### src/rtl/clk_div_pkg.sv
// rtl/clk_div_pkg.sv - register map constants, channel config type and divisor helper for clk_div_bank
package clk_div_pkg;

  localparam int CHAN_STRIDE = 8;

  localparam logic [2:0] DIV_LO_OFF   = 3'd0;
  localparam logic [2:0] DIV_HI_OFF   = 3'd1;
  localparam logic [2:0] CTRL_OFF     = 3'd2;
  localparam logic [2:0] STATUS_OFF   = 3'd3;
  localparam logic [2:0] PHASE_LO_OFF = 3'd4;
  localparam logic [2:0] PHASE_HI_OFF = 3'd5;

  localparam int CTRL_EN_BIT     = 0;
  localparam int CTRL_IRQ_EN_BIT = 1;
  localparam int STAT_WRAP_BIT   = 0;
  localparam int STAT_RUN_BIT    = 1;

  // div/phase sized for the widest CNT_W; unused upper bits are held at zero
  typedef struct packed {
    logic [15:0] div;
    logic        en;
    logic        irq_en;
    logic [15:0] phase;
  } chan_cfg_t;

  function automatic logic [15:0] eff_div(input logic [15:0] d);
    return (d == 16'd0) ? 16'd1 : d;
  endfunction

endpackage

### src/rtl/clk_div_chan.sv
// rtl/clk_div_chan.sv - one divider channel: config regs, shadow divisor, counter, clk_out/tick, WRAP
// Optional start phase enabled by CLK_DIV_PHASE_EN.
module clk_div_chan
  import clk_div_pkg::*;
#(
  parameter int          CNT_W   = 16,
  parameter logic [15:0] DEF_DIV = 16'd2
) (
  input  logic       clk_i,
  input  logic       rst_i,
  input  logic       wr_i,
  input  logic [2:0] off_i,
  input  logic [7:0] data_i,
  output chan_cfg_t  cfg_o,
  output logic       wrap_o,
  output logic       clk_out_o,
  output logic       tick_o
);

  localparam logic [15:0] VAL_MASK = 16'((17'd1 << CNT_W) - 17'd1);

  chan_cfg_t        cfg_q, cfg_d;
  logic [CNT_W-1:0] act_q, act_d;
  logic [CNT_W-1:0] cnt_q, cnt_d;
  logic             clk_out_q, clk_out_d;
  logic             tick_q, tick_d;
  logic             wrap_q, wrap_d;
  logic             clr;
  logic [CNT_W-1:0] d_cur, d_div, d_next, start;

  assign d_cur = CNT_W'(eff_div(16'(act_q)));
  assign d_div = CNT_W'(eff_div(cfg_q.div));

`ifdef CLK_DIV_PHASE_EN
  assign start = cfg_q.phase[CNT_W-1:0] % d_div;
`else
  assign start = '0;
`endif

  always_comb begin
    cfg_d = cfg_q;
    clr   = 1'b0;
    if (wr_i) begin
      case (off_i)
        DIV_LO_OFF: cfg_d.div[7:0]  = data_i;
        DIV_HI_OFF: cfg_d.div[15:8] = data_i;
        CTRL_OFF: begin
          cfg_d.en     = data_i[CTRL_EN_BIT];
          cfg_d.irq_en = data_i[CTRL_IRQ_EN_BIT];
        end
        STATUS_OFF: clr = data_i[STAT_WRAP_BIT];
`ifdef CLK_DIV_PHASE_EN
        PHASE_LO_OFF: cfg_d.phase[7:0]  = data_i;
        PHASE_HI_OFF: cfg_d.phase[15:8] = data_i;
`endif
        default: ;
      endcase
    end
    cfg_d.div   = cfg_d.div & VAL_MASK;
    cfg_d.phase = cfg_d.phase & VAL_MASK;
  end

  // Active divisor only changes at a wrap or while stopped, so a period never mixes divisors
  always_comb begin
    act_d  = act_q;
    cnt_d  = cnt_q;
    tick_d = 1'b0;
    if (!cfg_d.en) begin
      act_d = cfg_q.div[CNT_W-1:0];
      cnt_d = '0;
    end else if (!cfg_q.en) begin
      act_d = cfg_q.div[CNT_W-1:0];
      cnt_d = start;
    end else if (cnt_q == d_cur - 1'b1) begin
      act_d  = cfg_q.div[CNT_W-1:0];
      cnt_d  = '0;
      tick_d = 1'b1;
    end else begin
      cnt_d = cnt_q + 1'b1;
    end
    d_next    = CNT_W'(eff_div(16'(act_d)));
    clk_out_d = cfg_d.en && (cnt_d >= (d_next >> 1));
    wrap_d    = (wrap_q && !clr) || tick_d;
  end

  always_ff @(posedge clk_i) begin
    if (rst_i) begin
      cfg_q.div    <= DEF_DIV & VAL_MASK;
      cfg_q.en     <= 1'b0;
      cfg_q.irq_en <= 1'b0;
      cfg_q.phase  <= 16'd0;
      act_q        <= DEF_DIV[CNT_W-1:0];
      cnt_q        <= '0;
      clk_out_q    <= 1'b0;
      tick_q       <= 1'b0;
      wrap_q       <= 1'b0;
    end else begin
      cfg_q     <= cfg_d;
      act_q     <= act_d;
      cnt_q     <= cnt_d;
      clk_out_q <= clk_out_d;
      tick_q    <= tick_d;
      wrap_q    <= wrap_d;
    end
  end

  assign cfg_o     = cfg_q;
  assign wrap_o    = wrap_q;
  assign clk_out_o = clk_out_q;
  assign tick_o    = tick_q;

endmodule

### src/rtl/clk_div_bank.sv
// rtl/clk_div_bank.sv - bank of programmable clock dividers with byte register access and shared irq
// Optional per-channel start phase enabled by CLK_DIV_PHASE_EN.
module clk_div_bank
  import clk_div_pkg::*;
#(
  parameter int          CHANNELS  = 4,
  parameter int          CNT_W     = 16,
  parameter logic [7:0]  BASE_ADDR = 8'h20,
  parameter logic [15:0] DEF_DIV   = 16'd2
) (
  input  logic                clk,
  input  logic                rst,
  input  logic [7:0]          addr,
  input  logic [7:0]          in_data,
  input  logic                wr_en,
  output logic [7:0]          out_data,
  output logic [CHANNELS-1:0] clk_out,
  output logic [CHANNELS-1:0] tick,
  output logic                irq
);

  // Nine-bit offset so addresses below BASE_ADDR land out of range instead of wrapping
  logic [8:0]          rel;
  logic                in_range;
  chan_cfg_t           cfg_w [CHANNELS];
  logic [CHANNELS-1:0] wrap_w;
  logic [CHANNELS-1:0] irq_req;
  logic                irq_q;

  assign rel      = {1'b0, addr} - {1'b0, BASE_ADDR};
  assign in_range = rel < 9'(CHANNELS * CHAN_STRIDE);

  for (genvar g = 0; g < CHANNELS; g++) begin : g_chan
    logic sel;
    assign sel = in_range && (rel[5:3] == 3'(g));

    clk_div_chan #(
      .CNT_W  (CNT_W),
      .DEF_DIV(DEF_DIV)
    ) u_chan (
      .clk_i    (clk),
      .rst_i    (rst),
      .wr_i     (wr_en && sel),
      .off_i    (rel[2:0]),
      .data_i   (in_data),
      .cfg_o    (cfg_w[g]),
      .wrap_o   (wrap_w[g]),
      .clk_out_o(clk_out[g]),
      .tick_o   (tick[g])
    );

    assign irq_req[g] = cfg_w[g].irq_en & wrap_w[g];
  end

  always_comb begin
    out_data = 8'h00;
    for (int n = 0; n < CHANNELS; n++) begin
      if (in_range && (rel[5:3] == 3'(n))) begin
        case (rel[2:0])
          DIV_LO_OFF:   out_data = cfg_w[n].div[7:0];
          DIV_HI_OFF:   out_data = cfg_w[n].div[15:8];
          CTRL_OFF: begin
            out_data[CTRL_EN_BIT]     = cfg_w[n].en;
            out_data[CTRL_IRQ_EN_BIT] = cfg_w[n].irq_en;
          end
          STATUS_OFF: begin
            out_data[STAT_WRAP_BIT] = wrap_w[n];
            out_data[STAT_RUN_BIT]  = cfg_w[n].en;
          end
          PHASE_LO_OFF: out_data = cfg_w[n].phase[7:0];
          PHASE_HI_OFF: out_data = cfg_w[n].phase[15:8];
          default:      out_data = 8'h00;
        endcase
      end
    end
  end

  always_ff @(posedge clk) begin
    if (rst) begin
      irq_q <= 1'b0;
    end else begin
      irq_q <= |irq_req;
    end
  end

  assign irq = irq_q;

endmodule

### config.mk
export PLATFORM = asap7
export DESIGN_NAME = clk_div_bank
export DESIGN_NICKNAME = d
export VERILOG_FILES = /design/src/rtl/clk_div_pkg.sv /design/src/rtl/clk_div_chan.sv /design/src/rtl/clk_div_bank.sv
export SDC_FILE = /design/constraint.sdc
export NUM_CORES = 1
export LEC_CHECK = 0
export ABC_CLOCK_PERIOD_IN_PS = 620
export BUFFER_PORTS_ARGS = -buffer_cell BUFx2_ASAP7_75t_R
export CELL_PAD_IN_SITES_DETAIL_PLACEMENT = 1
export CELL_PAD_IN_SITES_GLOBAL_PLACEMENT = 2
export CORE_MARGIN = 1
export CORE_UTILIZATION = 30
export CORNER = TC
export CTS_BUF_LIST = BUFx8_ASAP7_75t_R
export CTS_CLUSTER_SIZE = 30
export DETAILED_ROUTE_END_ITERATION = 8
export MAX_ROUTING_LAYER = M5
export PLACE_DENSITY_LB_ADDON = 0.1
export SYNTH_ARGS = -nofsm -noshare
export SYNTH_HDL_FRONTEND = slang
export SYNTH_HIERARCHICAL = 1
export SYNTH_MINIMUM_KEEP_SIZE = 0
export SYNTH_SLANG_ARGS = --single-unit
### constraint.sdc
# times in ps, capacitances in fF
create_clock -name clk -period 620 [get_ports clk]
set_input_delay 124 -clock clk [delete_from_list [all_inputs] [get_ports clk]]
set_output_delay 124 -clock clk [all_outputs]
set_load 5 [all_outputs]
==> impl_results.md, run 1 <==
* Status: completed
* First drt pass iteration count at 4
* Core Rows at 103
* Final worst-path cycle share at 0.907
* IO Count at 36
* Avg Cell Area, Syn at 0.119 um^2
* Largest net degree at the start of global routing at 62
* Worst VDD drop at 0.00108 V
* Layout fillers at 4435
* Clock transition at path regs at 16 ps
* Hold buffers post-CTS at 0
* Unrepaired setup endpoints after global routing: false
* Vias in the first global route at 16100
* Slew @ Worst Pin at 194 ps
* Clock Latency Late Sink at 87 ps
* DRT antenna net count at 0
* Die width at 30.0 um
* Cts repair resizes at 0
* H-Tree Depth at 1
* Yosys Warn Count at 36
* Crit Path Class: flop to flop
* Netlist cell types at 50
* Starting Density at 0.303
* Post-CTS Setup Bufs at 0
* Detailed-route via count at 17100
* Slew margin rel. at 0.393
* Reg2Reg Depth at 11
* Maximum clock rate at 1780 MHz
* Routed wire length at 6.37 mm
* Worst setup path endpoint: g_chan[3].u_chan/clk_out_o$_SDFF_PP0_
* Setup_tns at 0 ps
* Top cells by area, synth: DFFHQNx1 26%, OA211x2 8.3%, NAND2x1 7.4%
* Synth Flop Type: DFFHQNx1
* Most frequent cells in the layout: 213 x DFFHQNx1, 205 x INVx1, 198 x NAND2x1
* Final Hold Vio Count at 0
* TritonCTS clock tree: done
* Worst Path Arrival at 643 ps
* Final Util at 0.312
* I/O Buffers at 35
* Post-synth top area share at 0.264
* Final GP Congestion at 0.600
* # DRC at 0
* Crit path max fanout at 18
* Leading area contributor after synthesis: DFFHQNx1
* Core area at 778 um^2
* Tmin final at 563 ps
* Hold Path Class: flop to flop
* Ys async rst share at 0
* Total grt overflow at 0
* R2R Path Start: g_chan[3].u_chan/act_q[5]$_SDFF_PP0_
* Antenna diodes at 0
* DRC marker count from the first detailed-route iteration at 357
* Register area share after synthesis at 0.264
* Share of layout cells above drive strength 1 at 0.343
* Crit path capture type: flop
* Leak at 259 nW
* Area post-placement at 236 um^2
* Vias per Instance at 7.64
* Max-Cap Viols at 0
* Reg2reg setup slack at 57 ps
* Final Cell Area at 243 um^2
* Overall die height at 30.0 um
* Layout Skew at 5.15 ps
* Power per cell area at 3340 nW/um^2
* Root Driver: BUFx8
* Clk sink count at 213
* Critical path required time at 701 ps
* WL per Instance at 2.85 um
* Yosys reg bits at 213
* First-pass GRT wire length at 9.40 mm
* Die area at 901 um^2
* Most common cell after layout, fill and taps aside: DFFHQNx1
* Mapped Cells at 1981
* Final setup fails at 0
* Clock tree buffer depth at 3
* Pins Over Slew Limit at 0
* Type of origin of the critical path: flop
* Area growth syn-to-layout at 2.98%
* Total track usage at 0.108
* DPL Wire Length at 4.77 mm
* CTS Buf Count at 29
* Crit Reg-Reg Endpoint: g_chan[3].u_chan/clk_out_o$_SDFF_PP0_
* Nets at 1979
* Netlist Area Pre-Place at 236 um^2
* Critical Path Source: g_chan[3].u_chan/act_q[5]$_SDFF_PP0_
## how the worst min path moves through the flow
stage | from | to | slack (ps) | cells past startpoint
after floorplan | g_chan[0].u_chan/cfg_o[17]$_SDFF_PP0_ | g_chan[0].u_chan/cfg_o[17]$_SDFF_PP0_ | 60 | 1
after global placement | g_chan[0].u_chan/cfg_o[17]$_SDFF_PP0_ | g_chan[0].u_chan/cfg_o[17]$_SDFF_PP0_ | 65 | 1
after detailed placement | g_chan[0].u_chan/cfg_o[17]$_SDFF_PP0_ | g_chan[0].u_chan/cfg_o[17]$_SDFF_PP0_ | 66 | 1
after CTS | g_chan[0].u_chan/cfg_o[17]$_SDFF_PP0_ | g_chan[0].u_chan/cfg_o[17]$_SDFF_PP0_ | 66 | 1
after global routing | g_chan[0].u_chan/cfg_o[17]$_SDFF_PP0_ | g_chan[0].u_chan/cfg_o[17]$_SDFF_PP0_ | 68 | 1
final | g_chan[0].u_chan/cfg_o[17]$_SDFF_PP0_ | g_chan[0].u_chan/cfg_o[17]$_SDFF_PP0_ | 66 | 1
## final cells by class
cell class | instances | area [um^2] | share of cell area
multi-input combinational | 1372 | 148 | 0.611
tap | 258 | 7.52 | 0.0310
clock buffer | 34 | 5.95 | 0.0245
tie | 64 | 2.80 | 0.0115
timing repair buffer | 81 | 6.69 | 0.0276
sequential | 213 | 62.1 | 0.256
inverter | 199 | 8.73 | 0.0360
clock inverter | 13 | 0.656 | 0.00270
## Yosys cell counts (all sizes together), types with 37 or more instances
cell,instances
XOR2,51
INV,199
AND4,47
OA211,168
XNOR2,73
NAND2,203
OR3,93
AO21,120
BUF,193
OAI21,40
OR4,37
OA21,53
AND2,133
DFFHQN,213
AND3,109
## worst max-delay path, stage by stage (launching register included)
cell and delay, ps:
DFFHQNx1 76, AND4x1 75, AND2x2 43, AND4x1 34, XNOR2x2 39, OR5x1 54
OR3x2 56, AND2x2 54, AND5x1 37, AO21x1 26, AO221x1 30, AO22x2 26
## where the power goes
part | switching (W) | total (W) | internal [W]
clock network | 0.000159 | 0.000348 | 0.000189
registers | 0.000000860 | 0.000410 | 0.000410
logic | 0.0000319 | 0.0000508 | 0.0000187
total | 0.000192 | 0.000809 | 0.000617
## state kept, by name, summed over array words and instances (netlist names)
register                 cells
g_chan.u_chan/cfg_o         72
g_chan.u_chan/act_q         64
g_chan.u_chan/cnt_q         64
g_chan.u_chan/clk_out_o      4
g_chan.u_chan/tick_o         4
g_chan.u_chan/wrap_o         4
irq                          1
## cells by family after synthesis
logic type / Yosys count / share of synthesized area
simple gates: 747 / 0.298
fa+ha+maj: 4 / 0.00223
xor+xnor: 124 / 0.0847
compound gates: 497 / 0.244
other cells: 4 / 0.000743
flops: 213 / 0.264
buf+inv: 392 / 0.107
## per-layer routing
| metal | up-vias | track usage | routed length [um] |
|---|---|---|---|
| M1 | 6761 | - | - |
| M2 | 9814 | 0.208 | 2950 |
| M3 | 426 | 0.170 | 3100 |
| M4 | 70 | 0.0107 | 242 |
| M5 | 0 | 0.0106 | 87 |
| M6 | 0 | - | 0 |
| M7 | - | - | 0 |
## metrics by stage
step | setup slack [ps] | instances | total power, W | hold slack (ps)
2_1_floorplan | 74.7 | 2041 | 0.000469 | 60.1
3_3_place_gp | 38.4 | 2187 | 0.000474 | 64.9
3_5_place_dp | 30.8 | 2187 | 0.000474 | 65.9
4_1_cts | 58.5 | 2234 | 0.000817 | 66.3
5_1_grt | 38.4 | 2234 | 0.000833 | 68.0
6_report | 57.4 | 2234 | 0.000809 | 65.8
No activity file was read; power rests on OpenSTA's default activity.
==> inputs of run 2 (changes only) <==
--- a/config.mk
+++ b/config.mk
@@ -5,7 +5,7 @@
 export SDC_FILE = /design/constraint.sdc
 export NUM_CORES = 1
 export LEC_CHECK = 0
-export ABC_CLOCK_PERIOD_IN_PS = 620
+export ABC_CLOCK_PERIOD_IN_PS = 563
 export BUFFER_PORTS_ARGS = -buffer_cell BUFx2_ASAP7_75t_R
 export CELL_PAD_IN_SITES_DETAIL_PLACEMENT = 1
 export CELL_PAD_IN_SITES_GLOBAL_PLACEMENT = 2
@@ -15,7 +15,6 @@
 export CTS_BUF_LIST = BUFx8_ASAP7_75t_R
 export CTS_CLUSTER_SIZE = 30
 export DETAILED_ROUTE_END_ITERATION = 8
-export MAX_ROUTING_LAYER = M5
 export PLACE_DENSITY_LB_ADDON = 0.1
 export SYNTH_ARGS = -nofsm -noshare
 export SYNTH_HDL_FRONTEND = slang
==> constraint.sdc (replaced) <==
# times in ps, capacitances in fF
create_clock -name clk -period 563 [get_ports clk]
set_input_delay 112.6 -clock clk [delete_from_list [all_inputs] [get_ports clk]]
set_output_delay 112.6 -clock clk [all_outputs]
set_load 5 [all_outputs]
==> run 2 against run 1 <==
  * Largest cell class unchanged
  * Largest power group unchanged
  * Clock power is 19% higher
  * Sequential cell count unchanged
  * Die area unchanged
  * Routed wire length up 1.1%
  * Critical path depth did not move
  * Critical endpoint unchanged
  * Critical path type unchanged
==> impl_results.md, run 2 (same netlist as run 1, synthesis figures left out) <==
* Most common cell after layout, fill and taps aside: DFFHQNx1 (unchanged)
* Crit path capture type: flop (unchanged)
* Largest register FFs at 72 (unchanged)
* First-pass GRT wire length at 9.53 mm (was 9.40 mm)
* Detailed-route via count at 17400 (was 17100)
* Clock Latency Late Sink at 87 ps (about the same)
* Antenna diodes at 0 (unchanged)
* First drt pass iteration count at 4 (unchanged)
* Starting Density at 0.303 (unchanged)
* Final setup fails at 0 (unchanged)
* Worst setup path endpoint: g_chan[3].u_chan/clk_out_o$_SDFF_PP0_ (unchanged)
* Crit path max fanout at 14 (was 18)
* Final Cell Area at 248 um^2 (was 243 um^2)
* Clock tree buffer depth at 3 (unchanged)
* Hold Path Class: flop to flop (unchanged)
* Worst VDD drop at 0.00136 V (was 0.00108 V)
* R2R Path Start: g_chan[3].u_chan/act_q[0]$_SDFF_PP0_ (was g_chan[3].u_chan/act_q[5]$_SDFF_PP0_)
* Area post-placement at 240 um^2 (was 236 um^2)
* Vias per Instance at 7.61 (was 7.64)
* Clock transition at path regs at 15 ps (was 16 ps)
* WL per Instance at 2.81 um (was 2.85 um)
* Final worst-path cycle share at 0.940 (was 0.907)
* DRC marker count from the first detailed-route iteration at 326 (was 357)
* Die area at 901 um^2 (unchanged)
* Share of layout cells above drive strength 1 at 0.362 (was 0.343)
* Crit Path Class: flop to flop (unchanged)
* DPL Wire Length at 4.89 mm (was 4.77 mm)
* Status: completed (unchanged)
* Setup_tns at 0 ps (unchanged)
* Crit Reg-Reg Endpoint: g_chan[3].u_chan/clk_out_o$_SDFF_PP0_ (unchanged)
* IO Count at 36 (unchanged)
* Layout Skew at 5.15 ps (about the same)
* Largest net degree at the start of global routing at 49 (was 62)
* Post-CTS Setup Bufs at 0 (unchanged)
* Critical Path Source: g_chan[3].u_chan/act_q[0]$_SDFF_PP0_ (was g_chan[3].u_chan/act_q[5]$_SDFF_PP0_)
* Power per cell area at 3730 nW/um^2 (was 3340 nW/um^2)
* Type of origin of the critical path: flop (unchanged)
* Area growth syn-to-layout at 5.18% (was 2.98%)
* Total grt overflow at 0 (unchanged)
* Unrepaired setup endpoints after global routing: false (unchanged)
* Slew margin rel. at 0.475 (was 0.393)
* Core Rows at 103 (unchanged)
* # DRC at 0 (unchanged)
* DRT antenna net count at 0 (unchanged)
* Vias in the first global route at 16200 (was 16100)
* Leak at 270 nW (was 259 nW)
* Nets at 2029 (was 1979)
* Hold path depth at 1 (unchanged)
* Final Hold Vio Count at 0 (unchanged)
* Root Driver: BUFx8 (unchanged)
* Layout fillers at 4476 (was 4435)
* Reg2Reg Depth at 11 (unchanged)
* Tmin final at 529 ps (was 563 ps)
* Total track usage at 0.0840 (was 0.108)
* Most frequent cells in the layout: 213 x DFFHQNx1, 204 x INVx1, 198 x NAND2x1 (was 213 x DFFHQNx1, 205 x INVx1, 198 x NAND2x1)
* Max-Cap Viols at 0 (unchanged)
* Maximum clock rate at 1890 MHz (was 1780 MHz)
* I/O Buffers at 35 (unchanged)
* Pwr Total at 0.000923 W (was 0.000809 W)
* Reg2reg setup slack at 34 ps (was 57 ps)
* Clk sink count at 213 (unchanged)
* Final GP Congestion at 0.557 (was 0.600)
* Pins Over Slew Limit at 0 (unchanged)
* Worst Path Arrival at 613 ps (was 643 ps)
* Hold buffers post-CTS at 0 (unchanged)
* Routed wire length at 6.45 mm (was 6.37 mm)
* Die width at 30.0 um (unchanged)
* Cts repair resizes at 0 (unchanged)
* Core area at 778 um^2 (unchanged)
* Overall die height at 30.0 um (unchanged)
* Slew @ Worst Pin at 168 ps (was 194 ps)
* CTS Buf Count at 30 (was 29)
* Critical path required time at 647 ps (was 701 ps)
* H-Tree Depth at 1 (unchanged)
* TritonCTS clock tree: done (unchanged)
-- run 2: metrics by stage --
stage               setup WS [ps]  instances  hold slack (ps)  utilization
floorplan                    29.1       2041             60.1            -
global route                 18.3       2291             68.0        0.318
CTS                          35.6       2291             66.0        0.318
global placement             9.81       2236             65.2        0.309
finish                       33.7       2291             66.9        0.318
detailed placement           7.47       2236             65.7        0.309
-- run 2: worst min-delay path by stage --
| stage | startpoint | endpoint | slack, ps |
|---|---|---|---|
| after global routing | g_chan[0].u_chan/cfg_o[17]$_SDFF_PP0_ | g_chan[0].u_chan/cfg_o[17]$_SDFF_PP0_ | 68 |
| after global placement | g_chan[0].u_chan/cfg_o[17]$_SDFF_PP0_ | g_chan[0].u_chan/cfg_o[17]$_SDFF_PP0_ | 65 |
| after floorplan | g_chan[0].u_chan/cfg_o[17]$_SDFF_PP0_ | g_chan[0].u_chan/cfg_o[17]$_SDFF_PP0_ | 60 |
| after detailed placement | g_chan[0].u_chan/cfg_o[17]$_SDFF_PP0_ | g_chan[0].u_chan/cfg_o[17]$_SDFF_PP0_ | 66 |
| after CTS | g_chan[0].u_chan/cfg_o[17]$_SDFF_PP0_ | g_chan[0].u_chan/cfg_o[17]$_SDFF_PP0_ | 66 |
| final | g_chan[0].u_chan/cfg_o[17]$_SDFF_PP0_ | g_chan[0].u_chan/cfg_o[17]$_SDFF_PP0_ | 67 |
-- run 2: power by group --
group / internal, W / switching [W] / leakage (nW)
logic: 0.0000213 / 0.0000357 / 213
clock network: 0.000229 / 0.000186 / 9.70
registers: 0.000451 / 0.000000684 / 46.5
total: 0.000701 / 0.000222 / 270
-- run 2: metal layers --
metal / share of wire / GRT usage / vias to the layer above / wire length, um
M7: 0 / 0 / - / 0
M6: 0 / 0 / 0 / 0
M5: 0.012 / 0.0101 / 0 / 80
M4: 0.038 / 0.0116 / 59 / 246
M3: 0.49 / 0.175 / 442 / 3170
M2: 0.46 / 0.208 / 10100 / 2950
M1: - / - / 6867 / -
-- run 2: area by class of cell --
cell class | instances | area [um^2] | share of cell area
clock buffer | 37 | 6.47 | 0.0261
inverter | 199 | 8.73 | 0.0353
timing repair buffer | 130 | 11.0 | 0.0443
tap | 258 | 7.52 | 0.0304
clock inverter | 18 | 1.02 | 0.00412
tie | 64 | 2.80 | 0.0113
multi-input combinational | 1372 | 148 | 0.598
sequential | 213 | 62.1 | 0.251
-- run 2: worst max-delay path, stage by stage (launching register included) --
cell      delay (ps)
DFFHQNx1          63
AND4x1            67
AND2x2            39
AND4x1            34
XNOR2x2           39
OR5x1             54
OR3x2             57
AND2x2            48
AND5x1            34
AO21x1            26
AO221x1           30
AO22x2            26
==> inputs of run 3 (changes only) <==
--- a/config.mk
+++ b/config.mk
@@ -5,6 +5,7 @@
 export SDC_FILE = /design/constraint.sdc
 export NUM_CORES = 1
 export LEC_CHECK = 0
+export ABC_AREA = 1
 export ABC_CLOCK_PERIOD_IN_PS = 563
 export BUFFER_PORTS_ARGS = -buffer_cell BUFx2_ASAP7_75t_R
 export CELL_PAD_IN_SITES_DETAIL_PLACEMENT = 1
==> run 3 against run 2 <==
  * Count of clock-buffer cells in the layout unchanged
  * Clock skew hardly changed
  * Via count up 2.1%
  * Cell area grew 14%
  * Register-to-register slack improved by 2 ps
  * First-iteration DRC count decreased by 45%
  * Clock power decreased by 1%
  * Total power fell by 0.87%
  * Highest routed layer unchanged
  * Sequential power about the same
  * Non-clock buffer count is 13 lower
==> impl_results.md, run 3 <==
* Crit path max fanout at 14 (unchanged)
* Yosys reg bits at 213 (unchanged)
* Clk sink count at 213 (unchanged)
* Comb power frac at 0.060 (was 0.062)
* Tmin final at 528 ps (was 529 ps)
* TritonCTS clock tree: done (unchanged)
* Power per cell area at 3240 nW/um^2 (was 3730 nW/um^2)
* Nets at 2424 (was 2029)
* Worst VDD drop at 0.00170 V (was 0.00136 V)
* Leak at 290 nW (was 270 nW)
* Final Cell Area at 282 um^2 (was 248 um^2)
* Clock transition at path regs at 15 ps (about the same)
* Synth Flop Type: DFFHQNx1 (unchanged)
* Detailed-route via count at 17800 (was 17400)
* Total grt overflow at 0 (unchanged)
* Hold endpoint: g_chan[0].u_chan/act_q[0]$_SDFF_PP0_ (was g_chan[0].u_chan/cfg_o[17]$_SDFF_PP0_)
* Final GP Congestion at 0.545 (was 0.557)
* Netlist Area Pre-Place at 267 um^2 (was 236 um^2)
* Most common cell after layout, fill and taps aside: NAND2x1 (was DFFHQNx1)
* Crit Reg-Reg Endpoint: g_chan[3].u_chan/clk_out_o$_SDFF_PP0_ (unchanged)
* Internal power at 0.000691 W (was 0.000701 W)
* Max incr delay on CP at 64 ps (was 67 ps)
* Largest net degree at the start of global routing at 36 (was 49)
* Clock power share at 0.447 (was 0.449)
* Die area at 1010 um^2 (was 901 um^2)
* Crit Path Class: flop to flop (unchanged)
* Total track usage at 0.0785 (was 0.0840)
* R2R Path Start: g_chan[3].u_chan/act_q[9]$_SDFF_PP0_ (was g_chan[3].u_chan/act_q[0]$_SDFF_PP0_)
* Sw power at 0.000224 W (was 0.000222 W)
* Clock tree buffer depth at 3 (unchanged)
* Share of layout cells above drive strength 1 at 0.208 (was 0.362)
* Overall die height at 31.9 um (was 30.0 um)
* Antenna diodes at 0 (unchanged)
* I/O Buffers at 35 (unchanged)
* Pins Over Slew Limit at 0 (unchanged)
* Register area share after synthesis at 0.232 (was 0.264)
* DPL Wire Length at 5.30 mm (was 4.89 mm)
* Unrepaired setup endpoints after global routing: false (unchanged)
* Largest register FFs at 72 (unchanged)
* Netlist cell types at 42 (was 50)
* Mapped Cells at 2344 (was 1981)
* Top cells by area, synth: DFFHQNx1 23%, NAND2x1 13%, NOR2x1 11% (was DFFHQNx1 26%, OA211x2 8.3%, NAND2x1 7.4%)
* Max-Cap Viols at 0 (unchanged)
* Clock Latency Late Sink at 88 ps (was 87 ps)
* Reg2reg setup slack at 35 ps (was 34 ps)
* Final Hold Vio Count at 0 (unchanged)
* Yosys Warn Count at 36 (unchanged)
* Bufs and invs on worst path at 1 (was 0)
* Root Driver: BUFx8 (unchanged)
* CTS Buf Count at 30 (unchanged)
* Crit path cell chain: NAND2x1 -> NOR2x1 -> NAND2x1 -> NOR3x1 -> NAND2x1 -> OAI21x1 -> NOR2x1 -> NOR2x1 -> NAND2x1 -> NOR2x2 -> AOI21x1 -> BUFx4f -> NAND2x1 -> NAND3x1 -> NAND2x1 -> NOR2x1 -> NAND2x1 -> OAI21x1 -> NAND2x1 -> AOI21x1 (was AND4x1 -> AND2x2 -> AND4x1 -> XNOR2x2 -> OR5x1 -> OR3x2 -> AND2x2 -> AND5x1 -> AO21x1 -> AO221x1 -> AO22x2)
* Core Rows at 110 (was 103)
* Final setup fails at 0 (unchanged)
* Top post-synthesis cells by count: 397 x NAND2x1, 356 x INVx1, 321 x NOR2x1 (was 213 x DFFHQNx1, 198 x NAND2x1, 197 x INVx1)
* M4 routed WL at 173 um (was 246 um)
* Hold Crit Start: g_chan[0].u_chan/cfg_o[18]$_SDFFE_PP0P_ (was g_chan[0].u_chan/cfg_o[17]$_SDFF_PP0_)
* Final Util at 0.319 (was 0.318)
* Most common cell in the netlist: NAND2x1 (was DFFHQNx1)
* Vias in the first global route at 17400 (was 16200)
* Post-synth top area share at 0.232 (was 0.264)
* Routed length on M2 at 3.03 mm (was 2.95 mm)
* Starting Density at 0.302 (was 0.303)
* # DRC at 0 (unchanged)
* Core area at 885 um^2 (was 778 um^2)
* First-pass GRT wire length at 9.93 mm (was 9.53 mm)
* H-Tree Depth at 1 (unchanged)
* First drt pass iteration count at 4 (unchanged)
* Cell count along the critical path at 20 (was 11)
* Switching part of the total power at 0.245 (was 0.240)
* Critical path required time at 637 ps (was 647 ps)
* Most frequent cells in the layout: 395 x NAND2x1, 365 x INVx1, 320 x NOR2x1 (was 213 x DFFHQNx1, 204 x INVx1, 198 x NAND2x1)
* M3 routed WL at 3.23 mm (was 3.17 mm)
* Post-route setup slack at 35.4 ps (was 33.7 ps)
* Hold path depth at 1 (unchanged)
* DRT antenna net count at 0 (unchanged)
* Reg2Reg Depth at 20 (was 11)
* Maximum clock rate at 1900 MHz (was 1890 MHz)
* Area post-placement at 274 um^2 (was 240 um^2)
* Ys async rst share at 0 (unchanged)
* Avg Cell Area, Syn at 0.114 um^2 (was 0.119 um^2)
* Layout Skew at 5.13 ps (was 5.15 ps)
* Type of origin of the critical path: flop (unchanged)
* Placement Setup Slack at -5.34 ps (was 7.47 ps)
* Status: completed (unchanged)
* Leading area contributor after synthesis: DFFHQNx1 (unchanged)
* DRC marker count from the first detailed-route iteration at 180 (was 326)
* Worst Path Arrival at 601 ps (was 613 ps)
* Area growth syn-to-layout at 5.49% (was 5.18%)
* Critical Path Slowest Stage Cell: DFFHQNx1 (was AND4x1)
* Routed wire length at 6.57 mm (was 6.45 mm)
* Final worst-path cycle share at 0.937 (was 0.940)
* Crit path capture type: flop (unchanged)
* Vias per Instance at 6.59 (was 7.61)
* Pwr Total at 0.000915 W (was 0.000923 W)
* Most common cell on crit path: NAND2x1
* IO Count at 36 (unchanged)
* Layout fillers at 5202 (was 4476)
* WL per Instance at 2.43 um (was 2.81 um)
* Crit-path leading delay family: simple AND/OR/NAND/NOR gates (unchanged)
* Die width at 31.9 um (was 30.0 um)
* Hold Path Class: flop to flop (unchanged)
* Slew margin rel. at 0.421 (was 0.475)
* Slew @ Worst Pin at 185 ps (was 168 ps)
* Reg power frac at 0.493 (was 0.489)
[run 3: worst register-to-register path, stage by stage, from the launching register on]
cell	delay [ps]
DFFHQNx1	64
NAND2x1	31
NOR2x1	34
NAND2x1	32
NOR3x1	34
NAND2x1	31
OAI21x1	15
NOR2x1	20
NOR2x1	15
NAND2x1	21
NOR2x2	21
AOI21x1	21
BUFx4f	38
NAND2x1	27
NAND3x1	31
NAND2x1	15
NOR2x1	14
NAND2x1	11
OAI21x1	15
NAND2x1	12
AOI21x1	12
[run 3: worst max-delay path by stage]
stage                                               startpoint                                    end  slack (ps)
after floorplan                                        addr[4]  g_chan[2].u_chan/clk_out_o$_SDFF_PP0_          10
after global placement                                 addr[7]  g_chan[3].u_chan/clk_out_o$_SDFF_PP0_           1
after detailed placement                               addr[6]  g_chan[3].u_chan/clk_out_o$_SDFF_PP0_          -5
after CTS                 g_chan[2].u_chan/act_q[8]$_SDFF_PP0_  g_chan[2].u_chan/clk_out_o$_SDFF_PP0_          21
after global routing      g_chan[2].u_chan/act_q[5]$_SDFF_PP0_  g_chan[2].u_chan/clk_out_o$_SDFF_PP0_           2
final                     g_chan[3].u_chan/act_q[9]$_SDFF_PP0_  g_chan[3].u_chan/clk_out_o$_SDFF_PP0_          35
[run 3: per-layer routing]
layer  vias up  part of all wire  GRT usage
M1        7408                 -          -
M2       10000              0.46      0.193
M3         284              0.49      0.164
M4          75             0.026    0.00932
M5           0             0.020     0.0127
M6           0                 0          0
M7           -                 0          0
[run 3: cell families (layout without fill, tap and decap cells)]
logic type      count (synthesis)  in the layout  share of synthesized area
simple gates                 1025           1025                      0.375
buf+inv                       510            532                      0.114
compound gates                494            494                      0.220
flops                         213            213                      0.232
xor+xnor                       98             98                     0.0590
other cells                     4             64                   0.000655
[run 3: stage by stage]
step | instances | hold WS [ps] | TNS [ps]
2_1_floorplan | 2404 | 51.4 | 0
3_3_place_gp | 2647 | 56.6 | 0
3_5_place_dp | 2647 | 56.3 | -5.34
4_1_cts | 2700 | 53.5 | 0
5_1_grt | 2702 | 55.7 | 0
6_report | 2702 | 52.7 | 0
[run 3: repair_timing]
item                       in CTS  in global routing
setup buffers                   0                  2
gates resized for setup         0                  5
setup endpoints to repair       0                  3
hold buffers                    0                  0
[run 3: cell type report]
cell class,count,area (um^2),area share
clock inverters,16,0.816,0.00290
multi-input cells,1617,175,0.620
inverters,362,16.0,0.0568
repair buffers,117,10.8,0.0382
tie cells,64,2.80,0.00993
clock buffers,37,6.47,0.0230
well taps,276,8.05,0.0285
flip-flops and latches,213,62.1,0.220
[run 3: power groups by stage]
stage               combinational (W)  clock (W)  sequential, W
floorplan                   0.0000517          0       0.000465
global placement            0.0000554          0       0.000465
detailed placement          0.0000555          0       0.000465
CTS                         0.0000556   0.000420       0.000451
global route                0.0000583   0.000438       0.000450
finish                      0.0000548   0.000409       0.000451
